==> config.mk <==
export PLATFORM = ihp-sg13g2
export DESIGN_NAME = hazard_controller
export DESIGN_NICKNAME = d
export VERILOG_FILES = /design/src/rtl/hazard_controller.sv
export SDC_FILE = /design/constraint.sdc
export NUM_CORES = 1
export LEC_CHECK = 0
export BUFFER_PORTS_ARGS = -buffer_cell sg13g2_buf_1
export CAP_MARGIN = 20
export CORE_MARGIN = 20
export CORE_UTILIZATION = 40
export CTS_BUF_LIST = sg13g2_buf_8 sg13g2_buf_16
export DETAILED_ROUTE_END_ITERATION = 6
export PLACE_DENSITY = 0.6
export REMOVE_ABC_BUFFERS = 1
export SLEW_MARGIN = 10
export SYNTH_ARGS = -nofsm -noshare
export SYNTH_HDL_FRONTEND = slang
export SYNTH_SLANG_ARGS = --single-unit
==> constraint.sdc <==
create_clock -name clk -period 1.46 [get_ports clk]
set_input_delay 0.292 -clock clk [delete_from_list [all_inputs] [get_ports clk]]
set_output_delay 0.292 -clock clk [all_outputs]
set_load 0.01 [all_outputs]
==> src/rtl/hazard_controller.sv <==
// hazard_controller
//   Stall/flush sequencer for the 5-stage core. It picks one hazard cause per
//   cycle in fixed priority and drives the per-stage stall and bubble controls
//   combinationally from that cycle's inputs. The cause served is recorded in
//   a state register. The block also keeps saturating stall/bubble counters
//   and a sticky watchdog that trips on long miss waits.
//
//   Ports
//     clk, rst          core clock; synchronous active-high reset
//     i_lw_hazard       load-use hazard (DEC vs EX load)
//     i_ic_miss         IF fetch not ready
//     i_dc_miss         MEM access not ready
//     i_mispredict      EX branch resolved against prediction
//     o_stall_if..mem   per-stage hold controls
//     o_flush_dec/ex    bubble inserts into IF->DEC / DEC->EX
//     o_state           cause served last cycle
//     o_stall_cycles    saturating count of cycles with o_stall_if=1
//     o_bubble_count    saturating count of cycles with any flush
//     o_timeout         sticky miss watchdog flag
//
//   state     | meaning
//   ----------+-----------------------------------------------
//   RUN       | no hazard, pipeline advances
//   DC_WAIT   | D-cache miss, whole pipe frozen
//   REDIRECT  | mispredict, DEC and EX bubbled
//   LW_BUBBLE | load-use, IF/DEC held and a bubble goes into EX
//   IC_WAIT   | I-cache miss, IF held and a bubble goes into DEC

module hazard_controller #(
    parameter int CNT_WIDTH    = 32,
    parameter int MISS_TIMEOUT = 256
) (
    input  logic                 clk,
    input  logic                 rst,
    input  logic                 i_lw_hazard,
    input  logic                 i_ic_miss,
    input  logic                 i_dc_miss,
    input  logic                 i_mispredict,
    output logic                 o_stall_if,
    output logic                 o_stall_dec,
    output logic                 o_stall_ex,
    output logic                 o_stall_mem,
    output logic                 o_flush_dec,
    output logic                 o_flush_ex,
    output logic [2:0]           o_state,
    output logic [CNT_WIDTH-1:0] o_stall_cycles,
    output logic [CNT_WIDTH-1:0] o_bubble_count,
    output logic                 o_timeout
);

    typedef enum logic [2:0] {
        RUN       = 3'd0,
        DC_WAIT   = 3'd1,
        REDIRECT  = 3'd2,
        LW_BUBBLE = 3'd3,
        IC_WAIT   = 3'd4
    } state_t;

    localparam int WAIT_W = $clog2(MISS_TIMEOUT);
    localparam logic [WAIT_W-1:0] WAIT_LOAD = WAIT_W'(MISS_TIMEOUT - 1);

    state_t            cause;
    state_t            state_q;
    logic [WAIT_W-1:0] wait_left;
    logic              is_wait;

    always_comb begin
        cause = RUN;
        if (i_dc_miss)
            cause = DC_WAIT;
        else if (i_mispredict)
            cause = REDIRECT;
        else if (i_lw_hazard)
            cause = LW_BUBBLE;
        else if (i_ic_miss)
            cause = IC_WAIT;
    end

    assign is_wait = (cause == DC_WAIT) || (cause == IC_WAIT);

    // Zero-latency controls: DEC must see the load-use decision this cycle.
    // Reset forces bubbles into both front registers to drain the pipe.
    always_comb begin
        o_stall_if  = 1'b0;
        o_stall_dec = 1'b0;
        o_stall_ex  = 1'b0;
        o_stall_mem = 1'b0;
        o_flush_dec = 1'b0;
        o_flush_ex  = 1'b0;
        if (rst) begin
            o_flush_dec = 1'b1;
            o_flush_ex  = 1'b1;
        end else begin
            case (cause)
                DC_WAIT: begin
                    o_stall_if  = 1'b1;
                    o_stall_dec = 1'b1;
                    o_stall_ex  = 1'b1;
                    o_stall_mem = 1'b1;
                end
                REDIRECT: begin
                    o_flush_dec = 1'b1;
                    o_flush_ex  = 1'b1;
                end
                LW_BUBBLE: begin
                    o_stall_if  = 1'b1;
                    o_stall_dec = 1'b1;
                    o_flush_ex  = 1'b1;
                end
                IC_WAIT: begin
                    o_stall_if  = 1'b1;
                    o_flush_dec = 1'b1;
                end
                default: ;
            endcase
        end
    end

    // Watchdog is a down-counter of remaining wait cycles; reaching zero on a
    // served wait is the terminal count. Any non-wait cause reloads it.
    always_ff @(posedge clk) begin
        if (rst) begin
            state_q        <= RUN;
            o_stall_cycles <= '0;
            o_bubble_count <= '0;
            wait_left      <= WAIT_LOAD;
            o_timeout      <= 1'b0;
        end else begin
            state_q <= cause;
            if (o_stall_if && (o_stall_cycles != '1))
                o_stall_cycles <= o_stall_cycles + 1'b1;
            if ((o_flush_dec || o_flush_ex) && (o_bubble_count != '1))
                o_bubble_count <= o_bubble_count + 1'b1;
            if (is_wait) begin
                if (wait_left == '0)
                    o_timeout <= 1'b1;
                else
                    wait_left <= wait_left - 1'b1;
            end else begin
                wait_left <= WAIT_LOAD;
            end
        end
    end

    assign o_state = state_q;

endmodule

==> results.yml, run 1 <==
die:
  die_x_um: 180
  start_util_pct: 41.4
  die_h_um: 180
  core_region_area_um2: 19100
  fp-row-count: 36
  dieArea_um2: 32600
  ios: 80
  n_tap_cell: 0
power:
  ir_drop_mv: 29.4
  comb_power_share_pct: 3.2
  p_sw_mw: 0.824
  seqPwrFrac_pct: 52.9
  p_sw_share_pct: 15.4
  power_density_nw_per_um2: 524
  power_frac_clock_pct: 43.9
  leakage_nw: 592
  total_power_mw: 5.34
  p_int_mw: 4.51
final_layout:
  instances_no_fill: 729
  drive_above_1_share_pct: 5.62
  antenna_cells: 0
  fin_util_pct: 53.4
  nets: 733
  syn2layout_area_growth_pct: 29.1
place:
  place_hpwl_um: 13000
  dp_cells: 698
  io_buffers: 79
  gp_congestion: 0.550
clocking:
  numClockSinks: 76
  cts_buffers: 17
  ctsLongestPathBuffers: 2
  path_clk_slew_ps: 30
  htreeDepth: 4
  cts_tree: "done"
  root_buffer: "buf_8"
  worstSkewPairLatency_ps: 300
detailed_routing:
  vias_per_cell: 5.55
  drc: 0
  vias: 4045
  drt_wl_total_um: 16400
  detail-route-antenna-nets: 0
  dr.pass1.iters: 4
  drt_first_iter_violations: 179
  avgRoutedWirePerCell_um: 22.4
yosys:
  postSynthAreaPerCell_um2: 15.9
  syn_inst: 497
  synth_comb_area_leader: "simple AND/OR/NAND/NOR gates"
  ys_warn_count: 1
  synth-xor-area-share_pct: 0.920
  ys_types: 33
  synthMuxAreaShare_pct: 5.29
  synth_seq_cells: 76
  synth_compound_area_share_pct: 9.61
  syn_area_um2: 7890
  synth_area_leaders: "dfrbpq_1, mux2_1, nor2_1"
  ys_top_cells_by_count: "dfrbpq_1, nor2_1, a21oi_1"
  yosysTopAreaCell: "dfrbpq_1"
  ys_seq_area_share_pct: 47.2
  synthMostInstantiatedCell: "dfrbpq_1"
  synth.top_cell.area_share_pct: 47.2
  yosys.area_share.simple_pct: 30.5
  ys.flop_type: "dfrbpq_1"
setup_path:
  crit_slowest_cell: "a21oi_1"
  criticalPathCategory: "input port to primary output"
  cp-startpoint: "i_lw_hazard"
  cp_slowest_stage_delay_ps: 260
  worst-path-max-fanout: 5
  crit_top_cell: "buf_1"
  setup.worst_path.start_class: "input port"
  path_cells: "buf_1 -> or3_1 -> a21oi_1 -> buf_1 -> nor2_1 -> buf_1"
  cp-end-kind: "primary output"
  required_ps: 1170
  arrival_ps: 1120
  r2r_start: "o_stall_cycles[23]"
timing:
  maxSlewHeadroom_pct: 86.5
  finalCritPeriodShare_pct: 96.8
  fin_worst_skew_ps: 8.60
  min_period_ps: 1410
  clock.fmax_mhz: 708
  drv_fanout: 1
  tns_ps: 0
  setup_viol: 0
  finalMaxSlewViolations: 0
  finalHoldViolCount: 0
  worst_slew_pin_slew_ps: 338
run_status:
  violations: "fanout limit"
  status: "finished, violations left"
global_routing:
  grt_pass1_wl_um: 26200
  grt_pass1_vias: 4173
  use_metal3_pct: 10.8
  grt_start_max_net_pins: 17
  use_metal4_pct: 0
  antenna_found_initial: 0
  grt_remaining_overflow: 0
  busiest_layer: "Metal2"
  gr-usage-metal2_pct: 17.5
  grtUsageTotal_pct: 6.88
worst_hold_path:
  min-delay-start: "i_ic_miss"
  hold_class: "input port to register"
job:
  max_cap_viol_count: 0
## kinds of logic (layout without fill, tap and decap cells)
| family | Yosys count | after routing |
|---|---|---|
| AND/OR/NAND/NOR | 249 | 249 |
| AO/OA/AOI/OAI | 77 | 77 |
| multiplexers | 23 | 23 |
| XOR/XNOR | 5 | 5 |
| buffers and inverters | 66 | 223 |
| other | 1 | 76 |
| flip-flops | 76 | 76 |
## through the flow
stage          worst slack (ps)  hold WS (ps)  instance area (um^2)
2_1_floorplan              -261           287                  8090
3_3_place_gp              -8.01           300                  9290
3_5_place_dp              -1.51           306                  9290
4_1_cts                    3.06           210                 10100
5_1_grt                   -2.73           212                 10200
6_report                   47.2           228                 10200
## metal layers
layer   part of all wire (%)  routed length [um]
Metal2                    55                9060
Metal3                    43                7070
Metal4                   1.3                 216
Metal5                     0                   0
## layout make-up
class                      instances  area (um^2)
clock inverter                     4         21.8
timing repair buffer             172         1280
multi-input combinational        354         3690
fill                            1139         8880
sequential                        76         3720
clock buffer                      17          749
inverter                          30          165
tie                               76          552
## registers in the layout, indices dropped and copies added, names as in the netlist
register        count
o_bubble_count     32
o_stall_cycles     32
wait_left           8
o_state             3
o_timeout           1
## critical path, delay by kind of cell
family,cells,cell delay (ps)
AOI/OAI and AO/OA,1,260
buffers and inverters,3,350
and+or+nand+nor,2,230
## power groups by stage
stage                     sequential, mW  clock, mW  combinational [mW]
after floorplan                     2.86          0              0.0726
after global placement              2.85          0               0.163
after detailed placement            2.85          0               0.168
after CTS                           2.82       2.40               0.169
after global routing                2.82       2.48               0.194
final                               2.82       2.34               0.172
## what timing repair did
item	CTS	global route
setup buffers	0	10
gates resized for setup	0	9
pin swaps	1	1
hold buffers	0	0
setup endpoints to repair	2	20
## path summary, 6_finish.rpt
check / cells past startpoint / endpoint / slack, ps
worst max-delay path: 6 / o_flush_dec / 50
worst min-delay path: 2 / o_state[2] / 230
worst max register to register: 6 / o_stall_cycles[29] / 100
worst min register to register: 2 / wait_left[7] / 310
## layout by cell type, fill, tap and decap left out, drive strengths merged, types with 12 or more instances in the layout
master and n:
nor3 31, and4 17, tiehi 76, mux2 23, nor4 12, nor2 55
nand4 18, a21oi 39, nand3 30, o21ai 22, buf 189, nor2b 25
dfrbpq 76, nand2 21, inv 34
(Power assumes the default switching activity.)
==> run 2, diff against run 1 <==
Settings changed: ABC_AREA set to 1, MAX_ROUTING_LAYER set to Metal4, SLEW_MARGIN 10 to 20.
==> run 2 against run 1 <==
Effect of this change: the flow finishes with violations (fanout limit, setup timing); power grew 5.4%; design area grew 8.5%; count of clock-buffer cells in the layout is the same; clock power is essentially flat; fmax shrank 34%; die area shrank 5.3%; register-to-register slack lost 790 ps; synthesized cell count shrank 2.2%; critical path type is now register to register; critical endpoint is now o_bubble_count[21].
==> results.yml, run 2 <==
yosys:
  synthMostInstantiatedCell: "nor2_1"
  syn_area_um2: 7360
  synth-xor-area-share_pct: 5.13
  synth_compound_area_share_pct: 4.66
  postSynthAreaPerCell_um2: 15.1
  ys_warn_count: 1
  ys_types: 27
  yosys.area_share.simple_pct: 32.6
  synth_area_leaders: "dfrbpq_1, nor2_1, nor3_1"
  synthMuxAreaShare_pct: 0
  yosysTopAreaCell: "dfrbpq_1"
  synth_comb_area_leader: "simple AND/OR/NAND/NOR gates"
  ys_seq_area_share_pct: 50.6
  synth_seq_cells: 76
  syn_inst: 486
  ys_top_cells_by_count: "nor2_1, dfrbpq_1, inv_1"
  ys.flop_type: "dfrbpq_1"
  synth.top_cell.area_share_pct: 50.6
clocking:
  cts_buffers: 17
  ctsLongestPathBuffers: 2
  htreeDepth: 4
  numClockSinks: 76
  path_clk_slew_ps: 30
  worstSkewPairLatency_ps: 300
  cts_hold_buf: 0
  root_buffer: "buf_8"
  cts_tree: "done"
timing:
  finalCritPeriodShare_pct: 147
  clock.fmax_mhz: 466
  min_period_ps: 2150
  finalMaxSlewViolations: 0
  rsz0062_at_grt: "yes"
  fin_worst_skew_ps: 14.1
  setup_viol: 64
  fin_ws_ps: -686
  worst_slew_pin_slew_ps: 239
  finalHoldViolCount: 0
  drv_fanout: 1
  maxSlewHeadroom_pct: 90.5
  tns_ps: -33330
  timing.hold.ws_ps: 182
detailed_routing:
  metal2Wirelength_um: 9120
  drt_wl_total_um: 15700
  vias_per_cell: 4.76
  drc: 0
  detail-route-antenna-nets: 0
  drt_first_iter_violations: 114
  metal3_wirelength_um: 6310
  wl_metal4_um: 322
  vias: 3850
  dr.pass1.iters: 5
  avgRoutedWirePerCell_um: 19.5
die:
  n_tap_cell: 0
  core_region_area_um2: 17900
  die_h_um: 176
  start_util_pct: 41.1
  fp-row-count: 35
  dieArea_um2: 30800
  ios: 80
  die_x_um: 176
final_layout:
  layout_common_cells: "buf_1, tiehi, dfrbpq_1"
  drive_above_1_share_pct: 25.7
  top_regs: "o_bubble_count (32), o_stall_cycles (32), wait_left (8)"
  syn2layout_area_growth_pct: 50.2
  nets: 813
  layout_commonest_cell: "buf_1"
  instances_no_fill: 809
  antenna_cells: 0
global_routing:
  grt_pass1_wl_um: 25200
  grt_pass1_vias: 4012
  antenna_found_initial: 0
  grt_start_max_net_pins: 17
  grtUsageTotal_pct: 9.79
  grt_remaining_overflow: 0
place:
  io_buffers: 79
  gp_congestion: 0.640
  place_hpwl_um: 11500
  dp_cells: 735
power:
  leakage_nw: 491
  power_density_nw_per_um2: 509
  ir_drop_mv: 7.01
run_status:
  status: "finished, violations left"
  violations: "fanout limit, setup timing"
setup_path:
  crit_slowest_cell: "dfrbpq_2"
  path_cells: "nand2_2 -> nor3_2 -> nand4_1 -> nor3_2 -> nand4_1 -> nor3_2 -> nand4_1 -> nor3_2 -> nand4_1 -> nor3_2 -> nand3_1 -> nand2_2 -> buf_1 -> buf_2 -> nand2_1 -> a21oi_1"
  worst-path-max-fanout: 4
  r2r_slack_ps: -690
  cp-end-kind: "register"
  setup.worst_path.start_class: "register"
  cp_slowest_stage_delay_ps: 190
  r2r_start: "o_bubble_count[1]"
  reg2regPathDepth: 16
  cp-startpoint: "o_bubble_count[1]"
  r2r-end: "o_bubble_count[21]"
  required_ps: 1630
  crit_top_cell: "nor3_2"
  arrival_ps: 2310
  criticalPathCategory: "register to register"
  crit_end: "o_bubble_count[21]"
job:
  max_cap_viol_count: 0
worst_hold_path:
  hold_class: "input port to register"
## run 2: cell count changes after synthesis, sizes merged, moves of 11 or more
cell	previous run	this run
o21ai	22	10
nand2	21	52
mux2	23	0
nand3	30	19
nor2	55	108
a21oi	39	22
buf	36	18
nor3	31	58
and4	17	1
xnor2	5	18
nor4	12	1
inv	30	54
## run 2: layout make-up
class                      count  area (um^2)
clock inverter                 4         21.8
fill                         964         6850
timing repair buffer         245         2060
clock buffer                  17          749
sequential                    76         3730
tie                           76          552
multi-input combinational    337         3610
inverter                      54          325
## run 2: cells by family (layout without fill, tap and decap cells)
kind of cell,count (synthesis),in the layout
AO/OA/AOI/OAI,35,35
AND/OR/NAND/NOR,276,276
XOR/XNOR,26,26
other,1,76
buffers and inverters,72,320
flip-flops,76,76
## run 2: how the worst min path moves through the flow
stage / depth (start not counted) / end / slack [ps] / startpoint
finish: 2 / o_state[2] / 180 / i_dc_miss
global route: 2 / o_state[2] / 140 / i_dc_miss
CTS: 2 / o_state[2] / 180 / i_dc_miss
detailed placement: 2 / o_stall_cycles[26] / 290 / o_stall_cycles[26]
global placement: 2 / o_stall_cycles[26] / 290 / o_stall_cycles[26]
floorplan: 2 / wait_left[7] / 290 / wait_left[7]
## run 2: report_power, final
group	total [mW]	switching (mW)	internal, mW
Clock	2.34	0.694	1.65
Combinational	0.399	0.230	0.168
Sequential	2.88	0.0226	2.86
## run 2: repair_timing
item                                    CTS  global route
setup buffers                            42            26
gates resized for setup                  86            75
pin swaps                                31            37
endpoints found under the setup margin   64            68
## run 2: through the flow
stage               cell area [um^2]  power (mW)  utilization, %  setup WS [ps]
global route                   11100        5.81            61.7           -862
detailed placement              9140        3.22            51.0           -636
floorplan                       7690        3.07               -           -934
global placement                9140        3.22            51.0           -590
CTS                            10700        5.65            59.5           -645
finish                         11100        5.62            61.7           -686
## run 2: critical path: cells and delay by family, from the launching register on
kind            cells  cell delay [ps]
compound gates      1               70
simple gates       13             1530
buf+inv             2              230
flops               1              190
## run 2: metal layers
metal | up-vias | global-route usage (%) | part of all wire, %
Metal1 | 2192 | - | -
Metal2 | 1600 | 18.4 | 58
Metal3 | 58 | 10.7 | 40
Metal4 | 0 | 0.0589 | 2.0
Metal5 | - | - | 0
==> run 3, diff against run 2 <==
Settings changed: ABC_AREA 1 to 0, CTS_CLUSTER_SIZE set to 8.
==> run 3 against run 2 <==
Effect of this change: the run ends with fanout limit unresolved; final cell count is 10% lower; largest cell class unchanged; count of clock-buffer cells in the layout stayed put; first-iteration DRC count is 56% higher; sequential power is 2% lower; design area is 8.1% lower; critical endpoint is now o_flush_dec; critical path depth is 10 lower.
==> results.yml, run 3 (synthesis gave the netlist of run 1 again) <==
timing:
  drv_fanout: 1
  clock.fmax_mhz: 706
  maxSlewHeadroom_pct: 86.7
  setup_viol: 0
  tns_ps: 0
  finalMaxSlewViolations: 0
  fin_ws_ps: 42.6
  fin_worst_skew_ps: 8.89
  finalHoldViolCount: 0
  worst_slew_pin_slew_ps: 334
  min_period_ps: 1420
  rsz0062_at_grt: "no"
  finalCritPeriodShare_pct: 97.1
place:
  io_buffers: 79
  gp_congestion: 0.685
  dp_worst_setup_slack_ps: -1.51
  place_hpwl_um: 13000
clocking:
  cts_buffers: 17
  htreeDepth: 4
  root_buffer: "buf_8"
  ctsLongestPathBuffers: 2
  path_clk_slew_ps: 30
  cts_tree: "done"
  cts_hold_buf: 0
  worstSkewPairLatency_ps: 300
  numClockSinks: 76
power:
  leakage_nw: 594
  power_density_nw_per_um2: 525
  ir_drop_mv: 29.5
  total_power_mw: 5.34
die:
  start_util_pct: 41.4
  n_tap_cell: 0
  fp-row-count: 36
  die_x_um: 180
  core_region_area_um2: 19100
  ios: 80
  dieArea_um2: 32600
  die_h_um: 180
final_layout:
  layout_common_cells: "buf_1, tiehi, dfrbpq_1"
  syn2layout_area_growth_pct: 28.8
  fin_util_pct: 53.3
  antenna_cells: 0
  drive_above_1_share_pct: 5.79
  top_regs: "o_bubble_count (32), o_stall_cycles (32), wait_left (8)"
  nets: 729
  layout_commonest_cell: "buf_1"
global_routing:
  grt_remaining_overflow: 0
  grt_start_max_net_pins: 17
  grtUsageTotal_pct: 9.58
  grt_pass1_wl_um: 26300
  grt_pass1_vias: 4186
  antenna_found_initial: 0
detailed_routing:
  top_layer_used: "Metal4"
  drc: 0
  avgRoutedWirePerCell_um: 22.6
  drt_wl_total_um: 16400
  wl_metal4_um: 176
  vias: 4008
  dr.pass1.iters: 4
  vias_per_cell: 5.53
  detail-route-antenna-nets: 0
  metal2Wirelength_um: 9150
  metal3_wirelength_um: 7070
  drt_first_iter_violations: 178
run_status:
  status: "finished, violations left"
  violations: "fanout limit"
job:
  max_cap_viol_count: 0
setup_path:
  worst-path-max-fanout: 5
  setup.worst_path.start_class: "input port"
  arrival_ps: 1130
  criticalPathCategory: "input port to primary output"
  required_ps: 1170
  cp-end-kind: "primary output"
worst_hold_path:
  hold_class: "input port to register"
-- run 3: worst paths after layout --
check                                        from                  to  slack [ps]  cells past startpoint
worst min-delay path                    i_ic_miss          o_state[2]         230                      2
worst max-delay path                  i_lw_hazard         o_flush_dec          40                      6
worst max register to register  o_stall_cycles[3]  o_stall_cycles[23]         100                      6
worst min register to register       wait_left[7]        wait_left[7]         310                      2
-- run 3: where the power goes --
group | internal, mW | switching, mW | total [mW]
Combinational | 0.0512 | 0.120 | 0.171
Clock | 1.65 | 0.698 | 2.34
Sequential | 2.82 | 0.00782 | 2.82
-- run 3: per-stage QoR --
stage,instances,hold WS [ps],cell area (um^2)
2_1_floorplan,536,287,8090
3_3_place_gp,698,300,9290
3_5_place_dp,698,306,9290
4_1_cts,719,210,10100
5_1_grt,725,211,10200
6_report,725,225,10200
-- run 3: final cells by class --
| type | instances | area (um^2) |
|---|---|---|
| tie cells | 76 | 552 |
| flip-flops and latches | 76 | 3720 |
| fillers | 1140 | 8910 |
| inverters | 30 | 165 |
| clock buffers | 17 | 749 |
| clock inverters | 4 | 21.8 |
| multi-input cells | 354 | 3690 |
| repair buffers | 168 | 1260 |
-- run 3: routing by layer --
layer / vias to the layer above / GRT usage, %
Metal5: - / -
Metal4: 0 / 0
Metal3: 33 / 10.8
Metal2: 1791 / 17.5
Metal1: 2184 / -
-- run 3: what timing repair did --
| action | CTS | global route |
|---|---|---|
| resized for setup | 0 | 10 |
| endpoints found under the hold margin | 0 | 0 |
| setup endpoints to repair | 2 | 21 |
| setup buffers | 0 | 6 |
| pin swaps | 1 | 2 |
-- run 3: critical path, cell delays in order --
cell and delay, ps:
buf_1 90, or3_1 190, a21oi_1 260, buf_1 150
nor2_1 40, buf_1 100
